===== src/rtl/sw_result_collector_pkg.sv =====
// Shared widths and record layout for the Smith-Waterman result collector.
// The record is the unit stored in the FIFO and shown at the host port.
package sw_result_collector_pkg;

  localparam int CALC_BIT = 16;
  localparam int POS_BIT  = 10;
  localparam int HIT_BIT  = 10;
  localparam int QID_BIT  = 8;

  typedef struct packed {
    logic [QID_BIT-1:0]  qid;
    logic [CALC_BIT-1:0] best;
    logic [POS_BIT-1:0]  pos;
    logic [HIT_BIT-1:0]  hits;
  } rec_t;

  localparam int REC_W = $bits(rec_t);

  function automatic int rec_width(
    input int qb, input int cb,
    input int pb, input int hb
  );
    return qb + cb + pb + hb;
  endfunction

endpackage


===== src/rtl/sw_result_collector_fifo.sv =====
// Small synchronous record FIFO with full/empty flags and sync clear.
// A push while full is taken only when a pop happens in the same cycle.
module sw_rec_fifo #(
  parameter int DEPTH = 4,
  parameter int WIDTH = 8
) (
  input  logic             clk,
  input  logic             rst_n,
  input  logic             clear_i,
  input  logic             push_i,
  input  logic [WIDTH-1:0] data_i,
  input  logic             pop_i,
  output logic [WIDTH-1:0] data_o,
  output logic             full_o,
  output logic             empty_o
);

  localparam int AW = $clog2(DEPTH);

  logic [WIDTH-1:0] mem [DEPTH];
  logic [AW:0]      wptr;
  logic [AW:0]      rptr;
  logic             rd;
  logic             wr;

  assign empty_o = (wptr == rptr);
  assign full_o  = (wptr[AW] != rptr[AW]) &&
                   (wptr[AW-1:0] == rptr[AW-1:0]);
  assign rd      = pop_i & ~empty_o;
  assign wr      = push_i & (~full_o | rd);
  assign data_o  = mem[rptr[AW-1:0]];

  always_ff @(posedge clk or negedge rst_n) begin
    if (!rst_n) begin
      wptr <= '0;
      rptr <= '0;
    end else if (clear_i) begin
      wptr <= '0;
      rptr <= '0;
    end else begin
      if (wr) wptr <= wptr + 1'b1;
      if (rd) rptr <= rptr + 1'b1;
    end
  end

  // Storage carries no reset; validity comes from the pointers.
  always_ff @(posedge clk) begin
    if (wr && !clear_i) mem[wptr[AW-1:0]] <= data_i;
  end

endmodule


===== src/rtl/sw_result_collector.sv =====
// Reduces each query's score stream to one summary record and queues it
// for the host behind a valid/ready port.
module sw_result_collector
  import sw_result_collector_pkg::*;
#(
  parameter int CALC_BIT = sw_result_collector_pkg::CALC_BIT,
  parameter int POS_BIT  = sw_result_collector_pkg::POS_BIT,
  parameter int HIT_BIT  = sw_result_collector_pkg::HIT_BIT,
  parameter int QID_BIT  = sw_result_collector_pkg::QID_BIT,
  parameter int DEPTH    = 4
) (
  input  logic                clk,
  input  logic                rst_n,
  input  logic                clear_i,
  input  logic [CALC_BIT-1:0] threshold_i,
  input  logic [CALC_BIT-1:0] score_i,
  input  logic                valid_i,
  input  logic                change_q_i,
  output logic                rec_valid_o,
  input  logic                rec_ready_i,
  output logic [QID_BIT-1:0]  rec_qid_o,
  output logic [CALC_BIT-1:0] rec_best_o,
  output logic [POS_BIT-1:0]  rec_pos_o,
  output logic [HIT_BIT-1:0]  rec_hits_o,
  output logic                overflow_o,
  output logic                busy_o
);

  localparam int W = rec_width(QID_BIT, CALC_BIT, POS_BIT, HIT_BIT);
  localparam logic [POS_BIT-1:0] POS_MAX = '1;
  localparam logic [HIT_BIT-1:0] HIT_MAX = '1;

  typedef struct packed {
    logic [QID_BIT-1:0]  qid;
    logic [CALC_BIT-1:0] best;
    logic [POS_BIT-1:0]  pos;
    logic [HIT_BIT-1:0]  hits;
  } crec_t;

  logic [CALC_BIT-1:0] best_r, best_n;
  logic [POS_BIT-1:0]  pos_r, pos_n;
  logic [POS_BIT-1:0]  cnt_r, cnt_n;
  logic [HIT_BIT-1:0]  hits_r, hits_n;
  logic [QID_BIT-1:0]  qid_r, qid_n;
  logic                open_r, open_n;
  logic                ovf_r;
  logic                push;
  logic                pop;
  logic                drop;
  logic                full;
  logic                empty;
  crec_t               rec_in;
  crec_t               head;
  logic [W-1:0]        head_raw;

  // Close uses the accumulators as already updated by a same-cycle score.
  always_comb begin
    best_n = best_r;
    pos_n  = pos_r;
    hits_n = hits_r;
    cnt_n  = cnt_r;
    open_n = open_r;
    qid_n  = qid_r;
    push   = 1'b0;
    rec_in = '0;
    if (valid_i) begin
      if (score_i > best_r) begin
        best_n = score_i;
        pos_n  = cnt_r;
      end
      if (score_i >= threshold_i && hits_r != HIT_MAX)
        hits_n = hits_r + 1'b1;
      if (cnt_r != POS_MAX)
        cnt_n = cnt_r + 1'b1;
      open_n = 1'b1;
    end
    if (change_q_i) begin
      push   = 1'b1;
      rec_in = '{qid: qid_r, best: best_n,
                 pos: pos_n, hits: hits_n};
      best_n = '0;
      pos_n  = '0;
      hits_n = '0;
      cnt_n  = '0;
      open_n = 1'b0;
      qid_n  = qid_r + 1'b1;
    end
  end

  assign pop  = rec_ready_i & ~empty;
  assign drop = push & full & ~pop;

  always_ff @(posedge clk or negedge rst_n) begin
    if (!rst_n) begin
      best_r <= '0;
      pos_r  <= '0;
      hits_r <= '0;
      cnt_r  <= '0;
      open_r <= 1'b0;
      qid_r  <= '0;
      ovf_r  <= 1'b0;
    end else if (clear_i) begin
      best_r <= '0;
      pos_r  <= '0;
      hits_r <= '0;
      cnt_r  <= '0;
      open_r <= 1'b0;
      qid_r  <= '0;
      ovf_r  <= 1'b0;
    end else begin
      best_r <= best_n;
      pos_r  <= pos_n;
      hits_r <= hits_n;
      cnt_r  <= cnt_n;
      open_r <= open_n;
      qid_r  <= qid_n;
      ovf_r  <= ovf_r | drop;
    end
  end

  sw_rec_fifo #(
    .DEPTH (DEPTH),
    .WIDTH (W)
  ) u_fifo (
    .clk     (clk),
    .rst_n   (rst_n),
    .clear_i (clear_i),
    .push_i  (push),
    .data_i  (rec_in),
    .pop_i   (pop),
    .data_o  (head_raw),
    .full_o  (full),
    .empty_o (empty)
  );

  // Head fields read as zero when nothing is queued.
  assign head        = empty ? '0 : crec_t'(head_raw);
  assign rec_valid_o = ~empty;
  assign rec_qid_o   = head.qid;
  assign rec_best_o  = head.best;
  assign rec_pos_o   = head.pos;
  assign rec_hits_o  = head.hits;
  assign overflow_o  = ovf_r;
  assign busy_o      = open_r | ~empty;

endmodule

===== config.mk =====
export PLATFORM = ihp-sg13g2
export DESIGN_NAME = sw_result_collector
export DESIGN_NICKNAME = d
export VERILOG_FILES = /design/src/rtl/sw_result_collector_pkg.sv /design/src/rtl/sw_result_collector_fifo.sv /design/src/rtl/sw_result_collector.sv
export SDC_FILE = /design/constraint.sdc
export NUM_CORES = 1
export LEC_CHECK = 0
export BUFFER_PORTS_ARGS = -buffer_cell sg13g2_buf_2
export CORE_AREA = 20 20 361 194
export DETAILED_ROUTE_END_ITERATION = 10
export DIE_AREA = 0 0 381 214
export PLACE_DENSITY = 0.58
export SLEW_MARGIN = 0
export SYNTH_ARGS = -nofsm -noshare
export SYNTH_HDL_FRONTEND = slang
export SYNTH_SLANG_ARGS = --single-unit

===== constraint.sdc =====
create_clock -name clk -period 1.5 [get_ports clk]
set_input_delay 0.075 -clock clk [delete_from_list [all_inputs] [get_ports clk]]
set_output_delay 0.075 -clock clk [all_outputs]
set_load 0.02 [all_outputs]

==> impl_metrics.tcl, run 1 <==
set metrics [dict create \
    status "finished with violations" \
    violations "setup timing" \
    final_cell_mix "dfrbpq_1, nand2_1, tiehi" \
    grt_pass1_wl_mm 74.2 \
    setup_ws_ns -0.191 \
    crit_path_end_kind "flop" \
    cp_slowest_cell "nor4_2" \
    slew_headroom 0.884 \
    cts_root_buf "buf_16" \
    wl_per_cell_um 27.2 \
    multiInputGateArea_um2 9960 \
    synth_cells 1286 \
    yosysTopAreaCell "dfrbpq_1" \
    cts_tree "built" \
    fin_skew_ns 0.00510 \
    antenna_found_initial 0 \
    ys_seq_area_frac 0.505 \
    drv_fanout 0 \
    vias_per_cell 5.84 \
    drtIter0Drc 464 \
    arrival_ns 1.81 \
    slew_violations 0 \
    drc 0 \
    hp-class "in -> reg" \
    io_pins 85 \
    cp_max_fo 6 \
    routed_wirelength_mm 48.0 \
    setup_viol 128 \
    synth_top_area_share 0.505 \
    ys_seq_elements 238 \
    ant_nets 0 \
    die_height_um 214 \
    syn_avg_cell_area_um2 18.0 \
    fmaxAchievable_ghz 0.591 \
    drt_pass1_iterations 5 \
    die_w_um 381 \
    clk_latency_ns 0.26 \
    p_leak_nw 1990 \
    syn_area_um2 23100 \
    final_hold_viol_count 0 \
    pre_cts_ws_ns -0.179 \
    fp.coreArea_um2 58000 \
    grt_max_degree 9 \
    drt-metal2-wl_mm 26.6 \
    fin_nets 1805 \
    ctsHtreeMaxLevel 3 \
    start_util 0.399 \
    seq_area_um2 11700 \
    power.density_nw_per_um2 619 \
    cts_buffers 39 \
    clk_pin_slew_ns 0.03 \
    worstMarginPinSlew_ns 0.291 \
    synth_warnings 1 \
    synth_area_leaders "dfrbpq_1, mux4_1, o21ai_1" \
    dieArea_um2 81500 \
    period_minus_slack_ns 1.69 \
    grt_overflow 0 \
    numPortBuffers 84 \
    vdd_drop_max_v 0.0234 \
    placementRows 45 \
    grt_usage 0.0763 \
    path_class "reg -> reg" \
    place.gp.congestion 0.460 \
    clock_path_buffers 3 \
    area_growth_pct 27.9 \
    dp_hpwl_mm 36.8 \
    dr_wl_metal3_mm 20.6 \
    critical-path-max-stage-delay_ns 0.20 \
    finalCritPeriodShare 1.13 \
    vias 10300 \
    power_mw 18.3 \
    startpoint_type "flop" \
    clock_sinks 238 \
    dr_wl_metal4_um 772 \
    layout_commonest_cell "dfrbpq_1" \
    synth_top_flop_cell "dfrbpq_1" \
    crit_required_ns 1.62 \
    n_tap_cell 0 \
    antennaDiodeCount 0 \
    ys_types 41 \
    nFillCells 3219 \
    maxCapViolations 0 \
    drive_above_1_share 0.213 \
    grt_pass1_vias 10800 \
    grt_setup_unrepaired "yes" \
    crit_chain "xnor2_1 > nand4_1 > nor4_2 > buf_2 > nand4_1 > nand2_1 > a21oi_2 > buf_8 > buf_8 > mux2_2 > o21ai_1" \
]
[logic make-up (layout without fill, tap and decap cells)]
logic type / after synthesis / in the layout / synth area share
multiplexers: 77 / 77 / 0.101
other: 1 / 176 / 0.000314
AND/OR/NAND/NOR: 480 / 480 / 0.173
AO/OA/AOI/OAI: 285 / 285 / 0.121
flip-flops: 238 / 238 / 0.505
XOR/XNOR: 39 / 39 / 0.0245
buffers and inverters: 166 / 473 / 0.0761
[critical path, delay by kind of cell, from the launching register on]
family	cells	cell delay (ns)
multiplexers	1	0.17
buffers and inverters	3	0.33
AND/OR/NAND/NOR	4	0.61
flip-flops	1	0.19
XOR/XNOR	1	0.10
AO/OA/AOI/OAI	2	0.16
[final timing paths]
path / startpoint / endpoint / slack (ns) / depth (start not counted)
setup reg to reg: best_r[11]$_DFF_PN0_ / u_fifo.mem[2][29]$_DFFE_PP_ / -0.19 / 11
hold reg to reg: overflow_o$_DFF_PN0_ / overflow_o$_DFF_PN0_ / 0.28 / 2
min in group asynchronous: rst_n / hits_r[2]$_DFF_PN0_ / 0.13 / 1
max in group asynchronous: rst_n / cnt_r[4]$_DFFE_PN0P_ / 0.88 / 3
setup / recovery: best_r[11]$_DFF_PN0_ / u_fifo.mem[2][29]$_DFFE_PP_ / -0.19 / 11
hold / removal: change_q_i / overflow_o$_DFF_PN0_ / 0.03 / 3
[timing repair]
action                                  CTS  global route
setup buffers                             2            29
endpoints found under the setup margin  201           237
pin swaps                                70            50
hold buffers                              1             0
endpoints found under the hold margin     5             0
gates resized for setup                  70           143
[per-layer routing]
layer   global-route usage  up-vias  share of wire
Metal3               0.124      147           0.43
Metal2               0.187     4724           0.55
Metal4            0.000525        0          0.016
Metal5                   0        -              0
Metal1                   -     5459              -
[area by class of cell]
cell class	instances	share of cell area
clock buffers	41	0.0629
clock inverters	1	0.000246
inverters	63	0.0117
multi-input cells	881	0.337
flip-flops and latches	238	0.395
tie cells	176	0.0432
repair buffers	368	0.150
[per-stage QoR]
step	hold slack, ns	utilization	instances	TNS [ns]	instance area (µm²)
final	0.0343	0.510	1768	-19.75	29500
after global routing	0.0193	0.510	1768	-32.11	29500
after CTS	0.00169	0.490	1739	-14.05	28400
after detailed placement	0.264	0.451	1694	-21.62	26100
after global placement	0.261	0.451	1694	-17.36	26100
after floorplan	0.172	-	1461	0	24400
[report_power, final]
| part | switching, mW | internal (mW) |
|---|---|---|
| clock network | 1.97 | 3.98 |
| registers | 0.227 | 9.46 |
| logic | 1.20 | 1.43 |
[Yosys cell counts, types with 10 or more instances]
cell / number
dfrbpq_1: 238
nand2_1: 192
o21ai_1: 174
nor2_1: 89
inv_1: 62
and2_1: 59
a22oi_1: 57
mux4_1: 44
nand3_1: 42
buf_1: 41
a21oi_1: 31
mux2_2: 28
xnor2_1: 28
buf_2: 27
buf_8: 23
nand2b_1: 20
nor3_1: 17
a21o_1: 15
nor2b_1: 14
nand3b_1: 13
xor2_1: 11
nand4_1: 10
[registers in the layout, summed over array words and instances (netlist names)]
| signal | count |
|---|---|
| u_fifo.mem | 176 |
| pos_r | 10 |
| cnt_r | 10 |
| u_fifo.rptr | 3 |
| overflow_o | 1 |
| open_r | 1 |
| qid_r | 8 |
| hits_r | 10 |
| best_r | 16 |
| u_fifo.wptr | 3 |
Note: power is estimated with default switching activity, not from simulation.
==> run 2: changes to the inputs <==
--- a/config.mk
+++ b/config.mk
@@ -9,8 +9,10 @@
 export CORE_AREA = 20 20 361 194
 export DETAILED_ROUTE_END_ITERATION = 10
 export DIE_AREA = 0 0 381 214
-export PLACE_DENSITY = 0.58
+export PLACE_DENSITY = 0.56
+export SETUP_SLACK_MARGIN = 0.4
 export SLEW_MARGIN = 0
 export SYNTH_ARGS = -nofsm -noshare
 export SYNTH_HDL_FRONTEND = slang
 export SYNTH_SLANG_ARGS = --single-unit
+export TNS_END_PERCENT = 10
==> constraint.sdc (replaced) <==
create_clock -name clk -period 1.75 [get_ports clk]
set_input_delay 0.0875 -clock clk [delete_from_list [all_inputs] [get_ports clk]]
set_output_delay 0.0875 -clock clk [all_outputs]
set_load 0.02 [all_outputs]
==> run 2 against run 1 <==
Net effect: the run now ends clean; combinational power rose by 6%; critical path depth did not move; via count fell by 2.7%; flip-flop and latch count did not move; wire length rose by 0.15%; clock-buffer cell count did not move; non-clock buffer count fell by 84; global-route usage fell by 0.098 points; first-iteration DRC count fell by 3.4%; worst hold slack improved by 0.0062 ns; critical endpoint is now u_fifo.mem[0][26]$_DFFE_PP_; largest cell class unchanged; highest routed layer is now Metal5.
==> impl_metrics.tcl, run 2 (synthesis results as in run 1) <==
set metrics [dict create \
    vias_per_cell 5.97 \
    period_minus_slack_ns 1.70 \
    min_path_cells 2 \
    timing.rr.end "u_fifo.mem[0][26]$_DFFE_PP_" \
    swShare 0.185 \
    metal3_usage 0.127 \
    slew_headroom 0.881 \
    antennaDiodeCount 0 \
    place.gp.congestion 0.470 \
    fin_skew_ns 0.00734 \
    grt_setup_unrepaired "yes" \
    startpoint_type "flop" \
    finalCritPeriodShare 0.970 \
    cts_buffers 39 \
    crit_required_ns 1.88 \
    placementRows 45 \
    arrival_ns 1.82 \
    io_pins 85 \
    vias 10000 \
    multiInputGateArea_um2 10000 \
    die_height_um 214 \
    fmaxAchievable_ghz 0.589 \
    cts_tree "built" \
    drive_above_1_share 0.217 \
    p_switching_mw 3.00 \
    power.density_nw_per_um2 537 \
    die_w_um 381 \
    dieArea_um2 81500 \
    clk_pin_slew_ns 0.02 \
    wl_per_cell_um 28.5 \
    grt_pass1_wl_mm 73.3 \
    grt.metal2_usage 0.178 \
    seq_area_um2 11700 \
    worstMarginPinSlew_ns 0.298 \
    dp_hpwl_mm 36.0 \
    area_growth_pct 30.5 \
    power_mw 16.2 \
    ff2ff_path_depth 11 \
    fp.coreArea_um2 58000 \
    drv_fanout 0 \
    path_class "reg -> reg" \
    cts_root_buf "buf_16" \
    drtIter0Drc 448 \
    slew_violations 0 \
    largest_reg_flops 176 \
    drc 0 \
    drt_pass1_iterations 5 \
    r2r_setup_slack_ns 0.05 \
    numPortBuffers 84 \
    final_cell_mix "dfrbpq_1, tiehi, o21ai_1" \
    clkPwrFrac 0.315 \
    cp_max_fo 6 \
    routed_wirelength_mm 48.1 \
    p_leak_nw 1990 \
    p_comb_frac 0.172 \
    status "finished, final reports clean" \
    ctsHtreeMaxLevel 3 \
    vdd_drop_max_v 0.0115 \
    grt_pass1_vias 10600 \
    sequentialPowerShare 0.512 \
    final_hold_viol_count 0 \
    clock_sinks 238 \
    nFillCells 3137 \
    grt.metal4_usage 0.000734 \
    hold_start "clear_i" \
    clk_latency_ns 0.26 \
    clock_path_buffers 3 \
    layout_commonest_cell "dfrbpq_1" \
    r2r-start "best_r[14]$_DFF_PN0_" \
    ant_nets 0 \
    maxCapViolations 0 \
    n_tap_cell 0 \
    hp-class "in -> reg" \
    grt_overflow 0 \
    fin_nets 1721 \
    setup_viol 0 \
    antenna_found_initial 0 \
    hold_path_end "u_fifo.wptr[1]$_DFFE_PN0P_" \
    top_usage_layer "Metal2" \
    grt_max_degree 9 \
    crit_path_end_kind "flop" \
    grt_usage 0.0753 \
    intPower_mw 13.2 \
    post-route-util 0.520 \
    start_util 0.399 \
]
[run 2: cell count changes in the layout (fill, tap and decap cells not counted), sizes merged]
cell / before / now
dlygate4sd3: 1 / 0
buf: 408 / 325
[run 2: final cells by class]
| type | instances | share of cell area |
|---|---|---|
| Clock buffer | 41 | 0.0617 |
| Clock inverter | 1 | 0.000241 |
| Inverter | 63 | 0.0115 |
| Multi-Input combinational cell | 881 | 0.331 |
| Sequential cell | 238 | 0.387 |
| Tie cell | 176 | 0.0423 |
| Timing Repair Buffer | 284 | 0.166 |
[run 2: power groups by stage]
stage / clock [mW] / combinational [mW] / sequential (mW)
floorplan: 0 / 1.50 / 8.28
global placement: 0 / 2.00 / 8.34
detailed placement: 0 / 2.02 / 8.36
CTS: 5.17 / 2.27 / 8.30
global route: 5.38 / 2.98 / 8.34
finish: 5.11 / 2.79 / 8.30
[run 2: repair_timing]
action | CTS | global route
setup endpoints to repair | 256 | 256
pin swaps | 15 | 126
cloned | 0 | 0
endpoints found under the hold margin | 0 | 0
setup buffers | 13 | 10
hold buffers | 0 | 0
resized for setup | 81 | 252
[run 2: worst max-delay path, cell delays in order (launching register included)]
cell      delay, ns
dfrbpq_1       0.19
xnor2_1        0.09
nand4_1        0.09
buf_2          0.11
nor4_2         0.15
nor2b_2        0.14
a22oi_1        0.09
a21oi_2        0.17
buf_8          0.14
buf_2          0.09
mux2_2         0.20
o21ai_1        0.10
[run 2: layer usage]
metal | wire length [µm] | share of wire
Metal5 | 15 | 0.00031
Metal2 | 25500 | 0.53
Metal4 | 1140 | 0.024
Metal3 | 21400 | 0.45
[run 2: stage by stage]
stage                     worst slack, ns  instance area, µm²  hold slack [ns]  setup TNS [ns]  instances
final                              0.0521               30200           0.0405               0       1684
after detailed placement          -0.0343               25300            0.276          -0.405       1619
after global routing              -0.0704               30200           0.0206           -1.79       1684
after floorplan                     0.297               24400            0.185               0       1461
after CTS                          0.0507               27800          0.00687               0       1674
after global placement            0.00975               25300            0.271               0       1619
[run 2: worst max path at each step]
stage                          from                     endpoint  depth (start not counted)
2_1_floorplan  best_r[14]$_DFF_PN0_  u_fifo.mem[0][24]$_DFFE_PP_                         11
3_3_place_gp             score_i[3]   u_fifo.mem[0][1]$_DFFE_PP_                         12
3_5_place_dp            score_i[15]  u_fifo.mem[0][15]$_DFFE_PP_                         11
4_1_cts        best_r[11]$_DFF_PN0_  u_fifo.mem[0][19]$_DFFE_PP_                         10
5_1_grt         best_r[9]$_DFF_PN0_  u_fifo.mem[0][15]$_DFFE_PP_                         11
6_report       best_r[14]$_DFF_PN0_  u_fifo.mem[0][26]$_DFFE_PP_                         11
==> run 3: changes to the inputs <==
--- a/config.mk
+++ b/config.mk
@@ -5,11 +5,13 @@
 export SDC_FILE = /design/constraint.sdc
 export NUM_CORES = 1
 export LEC_CHECK = 0
+export ABC_AREA = 1
+export ABC_CLOCK_PERIOD_IN_PS = 1750
 export BUFFER_PORTS_ARGS = -buffer_cell sg13g2_buf_2
-export CORE_AREA = 20 20 361 194
+export CORE_AREA = 20 20 358 193
 export DETAILED_ROUTE_END_ITERATION = 10
-export DIE_AREA = 0 0 381 214
-export PLACE_DENSITY = 0.56
+export DIE_AREA = 0 0 378 213
+export PLACE_DENSITY = 0.55
 export SETUP_SLACK_MARGIN = 0.4
 export SLEW_MARGIN = 0
 export SYNTH_ARGS = -nofsm -noshare
==> run 3 against run 2 <==
Net effect: the run now ends with setup timing unresolved; worst setup slack got worse by 0.055 ns; global-route usage up 0.61 points; power down 1.1%; final cell count up 14%; utilization increased by 1.4 points; die area is 1.3% lower; synthesized cell count up 18%; first-iteration DRC count down 5.6%; flip-flop and latch count did not move; critical endpoint is now u_fifo.mem[2][13]$_DFFE_PP_; largest power group unchanged.
==> impl_metrics.tcl, run 3 <==
set metrics [dict create \
    status "finished with violations" \
    violations "setup timing" \
    finalCritPeriodShare 1.00 \
    slew_headroom 0.864 \
    grt_usage 0.0814 \
    maxCapViolations 0 \
    placementRows 45 \
    startpoint_type "flop" \
    slew_violations 0 \
    start_util 0.394 \
    drt-metal2-wl_mm 24.2 \
    cts_root_buf "buf_16" \
    vdd_drop_max_v 0.0141 \
    fp.coreArea_um2 57400 \
    grt_overflow 0 \
    min_path_cells 2 \
    fin_nets 1964 \
    hold_slack_ns 0.0489 \
    ant_nets 0 \
    nFillCells 3184 \
    ys_seq_elements 238 \
    io_pins 85 \
    crit_path_end_kind "flop" \
    dr_wl_metal4_um 748 \
    layout.cells.non_filler 1927 \
    clock_sinks 238 \
    die_height_um 213 \
    critical-path-max-stage-delay_ns 0.18 \
    layout_commonest_cell "nand2_1" \
    pre_cts_ws_ns -0.0178 \
    ff2ff_path_depth 14 \
    clk_latency_ns 0.27 \
    crit_required_ns 1.90 \
    cp_max_fo 7 \
    antennaDiodeCount 0 \
    fin_skew_ns 0.00683 \
    n_tap_cell 0 \
    path_class "reg -> reg" \
    numPortBuffers 84 \
    metal3_usage 0.156 \
    post-route-util 0.534 \
    clock_path_buffers 3 \
    grt_max_degree 9 \
    drc 0 \
    synth_warnings 1 \
    yosysTopAreaCell "dfrbpq_1" \
    period_minus_slack_ns 1.75 \
    power.density_nw_per_um2 522 \
    final_hold_viol_count 0 \
    final_cell_mix "nand2_1, dfrbpq_1, tiehi" \
    setup_viol 1 \
    drv_fanout 0 \
    top_usage_layer "Metal2" \
    path_buf_inv 4 \
    vias 10800 \
    place.gp.congestion 0.462 \
    ys_seq_area_frac 0.516 \
    ctsHtreeMaxLevel 3 \
    syn_area_um2 22600 \
    cts_buffers 39 \
    synth_cells 1512 \
    cp.depth 14 \
    dp.cells 1846 \
    routed_wirelength_mm 50.8 \
    cp_slowest_cell "dfrbpq_2" \
    synth_area_leaders "dfrbpq_1, nand2_1, a21oi_1" \
    synth.most_common_cell "nand2_1" \
    dp_hpwl_mm 38.1 \
    worstMarginPinSlew_ns 0.342 \
    die_w_um 378 \
    grt_pass1_vias 11400 \
    drt_pass1_iterations 4 \
    antenna_found_initial 0 \
    synth_top_flop_cell "dfrbpq_1" \
    dieArea_um2 80500 \
    dr_wl_metal3_mm 25.9 \
    fmaxAchievable_ghz 0.570 \
    syn_avg_cell_area_um2 14.9 \
    area_growth_pct 35.8 \
    grt.metal4_usage 0.0000532 \
    largest_reg_flops 176 \
    vias_per_cell 5.58 \
    cts_tree "built" \
    wl_per_cell_um 26.4 \
    grt.metal2_usage 0.171 \
    grt_pass1_wl_mm 77.0 \
    clk_pin_slew_ns 0.02 \
    grt_setup_unrepaired "yes" \
    drtIter0Drc 423 \
    cp_top_family "simple AND/OR/NAND/NOR gates" \
    p_leak_nw 1910 \
    ys_types 33 \
    setup_ws_ns -0.00326 \
    hp-class "in -> reg" \
    drive_above_1_share 0.264 \
    arrival_ns 1.90 \
    synth_top_area_share 0.516 \
    synth_common_cells "nand2_1, dfrbpq_1, a21oi_1" \
    crit_chain "nor2b_2 > nor4_2 > nand4_1 > nor4_2 > nand2_1 > nand4_1 > buf_4 > buf_8 > buf_16 > buf_8 > nand3_1 > nand2_2 > nand3_1 > nand2_1" \
]
## run 3: cell count changes after synthesis, sizes merged, moves of 49 or more
cell   previous run  this run
nand2           193       364
nand3            42       131
a21oi            33       168
nor2             90       139
o21ai           174        86
inv              63       145
and2             59         2
## run 3: final timing paths
path	startpoint	end	slack (ns)
max	best_r[14]$_DFF_PN0_	u_fifo.mem[2][13]$_DFFE_PP_	-0.003
max in group asynchronous	rst_n	best_r[13]$_DFF_PN0_	1.13
min in group asynchronous	rst_n	overflow_o$_DFF_PN0_	0.10
min	clear_i	overflow_o$_DFF_PN0_	0.05
max reg2reg	best_r[14]$_DFF_PN0_	u_fifo.mem[2][13]$_DFFE_PP_	-0.003
min reg2reg	u_fifo.mem[1][29]$_DFFE_PP_	u_fifo.mem[1][29]$_DFFE_PP_	0.28
## run 3: timing repair
| item | 4_1_cts | 5_1_grt |
|---|---|---|
| gates cloned | 0 | 0 |
| setup buffers | 25 | 14 |
| hold buffers | 0 | 0 |
| pin swaps | 155 | 142 |
| setup endpoints to repair | 254 | 263 |
| resized for setup | 284 | 149 |
## run 3: cell families (layout without fill, tap and decap cells)
group | count (synthesis) | count (layout) | synth area share
and+or+nand+nor | 718 | 718 | 0.265
buffers and inverters | 241 | 481 | 0.0745
xor gates and xnor gates | 7 | 7 | 0.00450
muxes | 35 | 35 | 0.0281
other | 1 | 176 | 0.000321
DFF | 238 | 238 | 0.516
AOI/OAI and AO/OA | 272 | 272 | 0.111
## run 3: stage by stage
stage	power (mW)	setup TNS [ns]	instance area, µm²
after detailed placement	9.96	-0.0336	25300
after global routing	16.5	-5.67	30700
after floorplan	9.34	0	23900
final	16.0	-0.00326	30700
after CTS	15.7	-0.0634	29300
after global placement	9.94	0	25300
## run 3: area by class of cell
type                            count  area [µm²]  share of cell area
Sequential cell                   238       11700               0.381
Clock inverter                      1        7.26            0.000237
Timing Repair Buffer              294        5100               0.166
Tie cell                          176        1280              0.0416
Clock buffer                       41        1860              0.0606
Inverter                          145         871              0.0284
Multi-Input combinational cell   1032        9880               0.322
## run 3: where the power goes
part           switching (mW)  internal, mW  total, mW
clock                    1.76          3.41       5.18
sequential              0.180          8.13       8.31
combinational            1.20          1.33       2.53
## run 3: layer usage
metal,part of all wire,vias up
Metal3,0.51,116
Metal1,-,5769
Metal2,0.48,4872
Metal4,0.015,0
Metal5,0,-
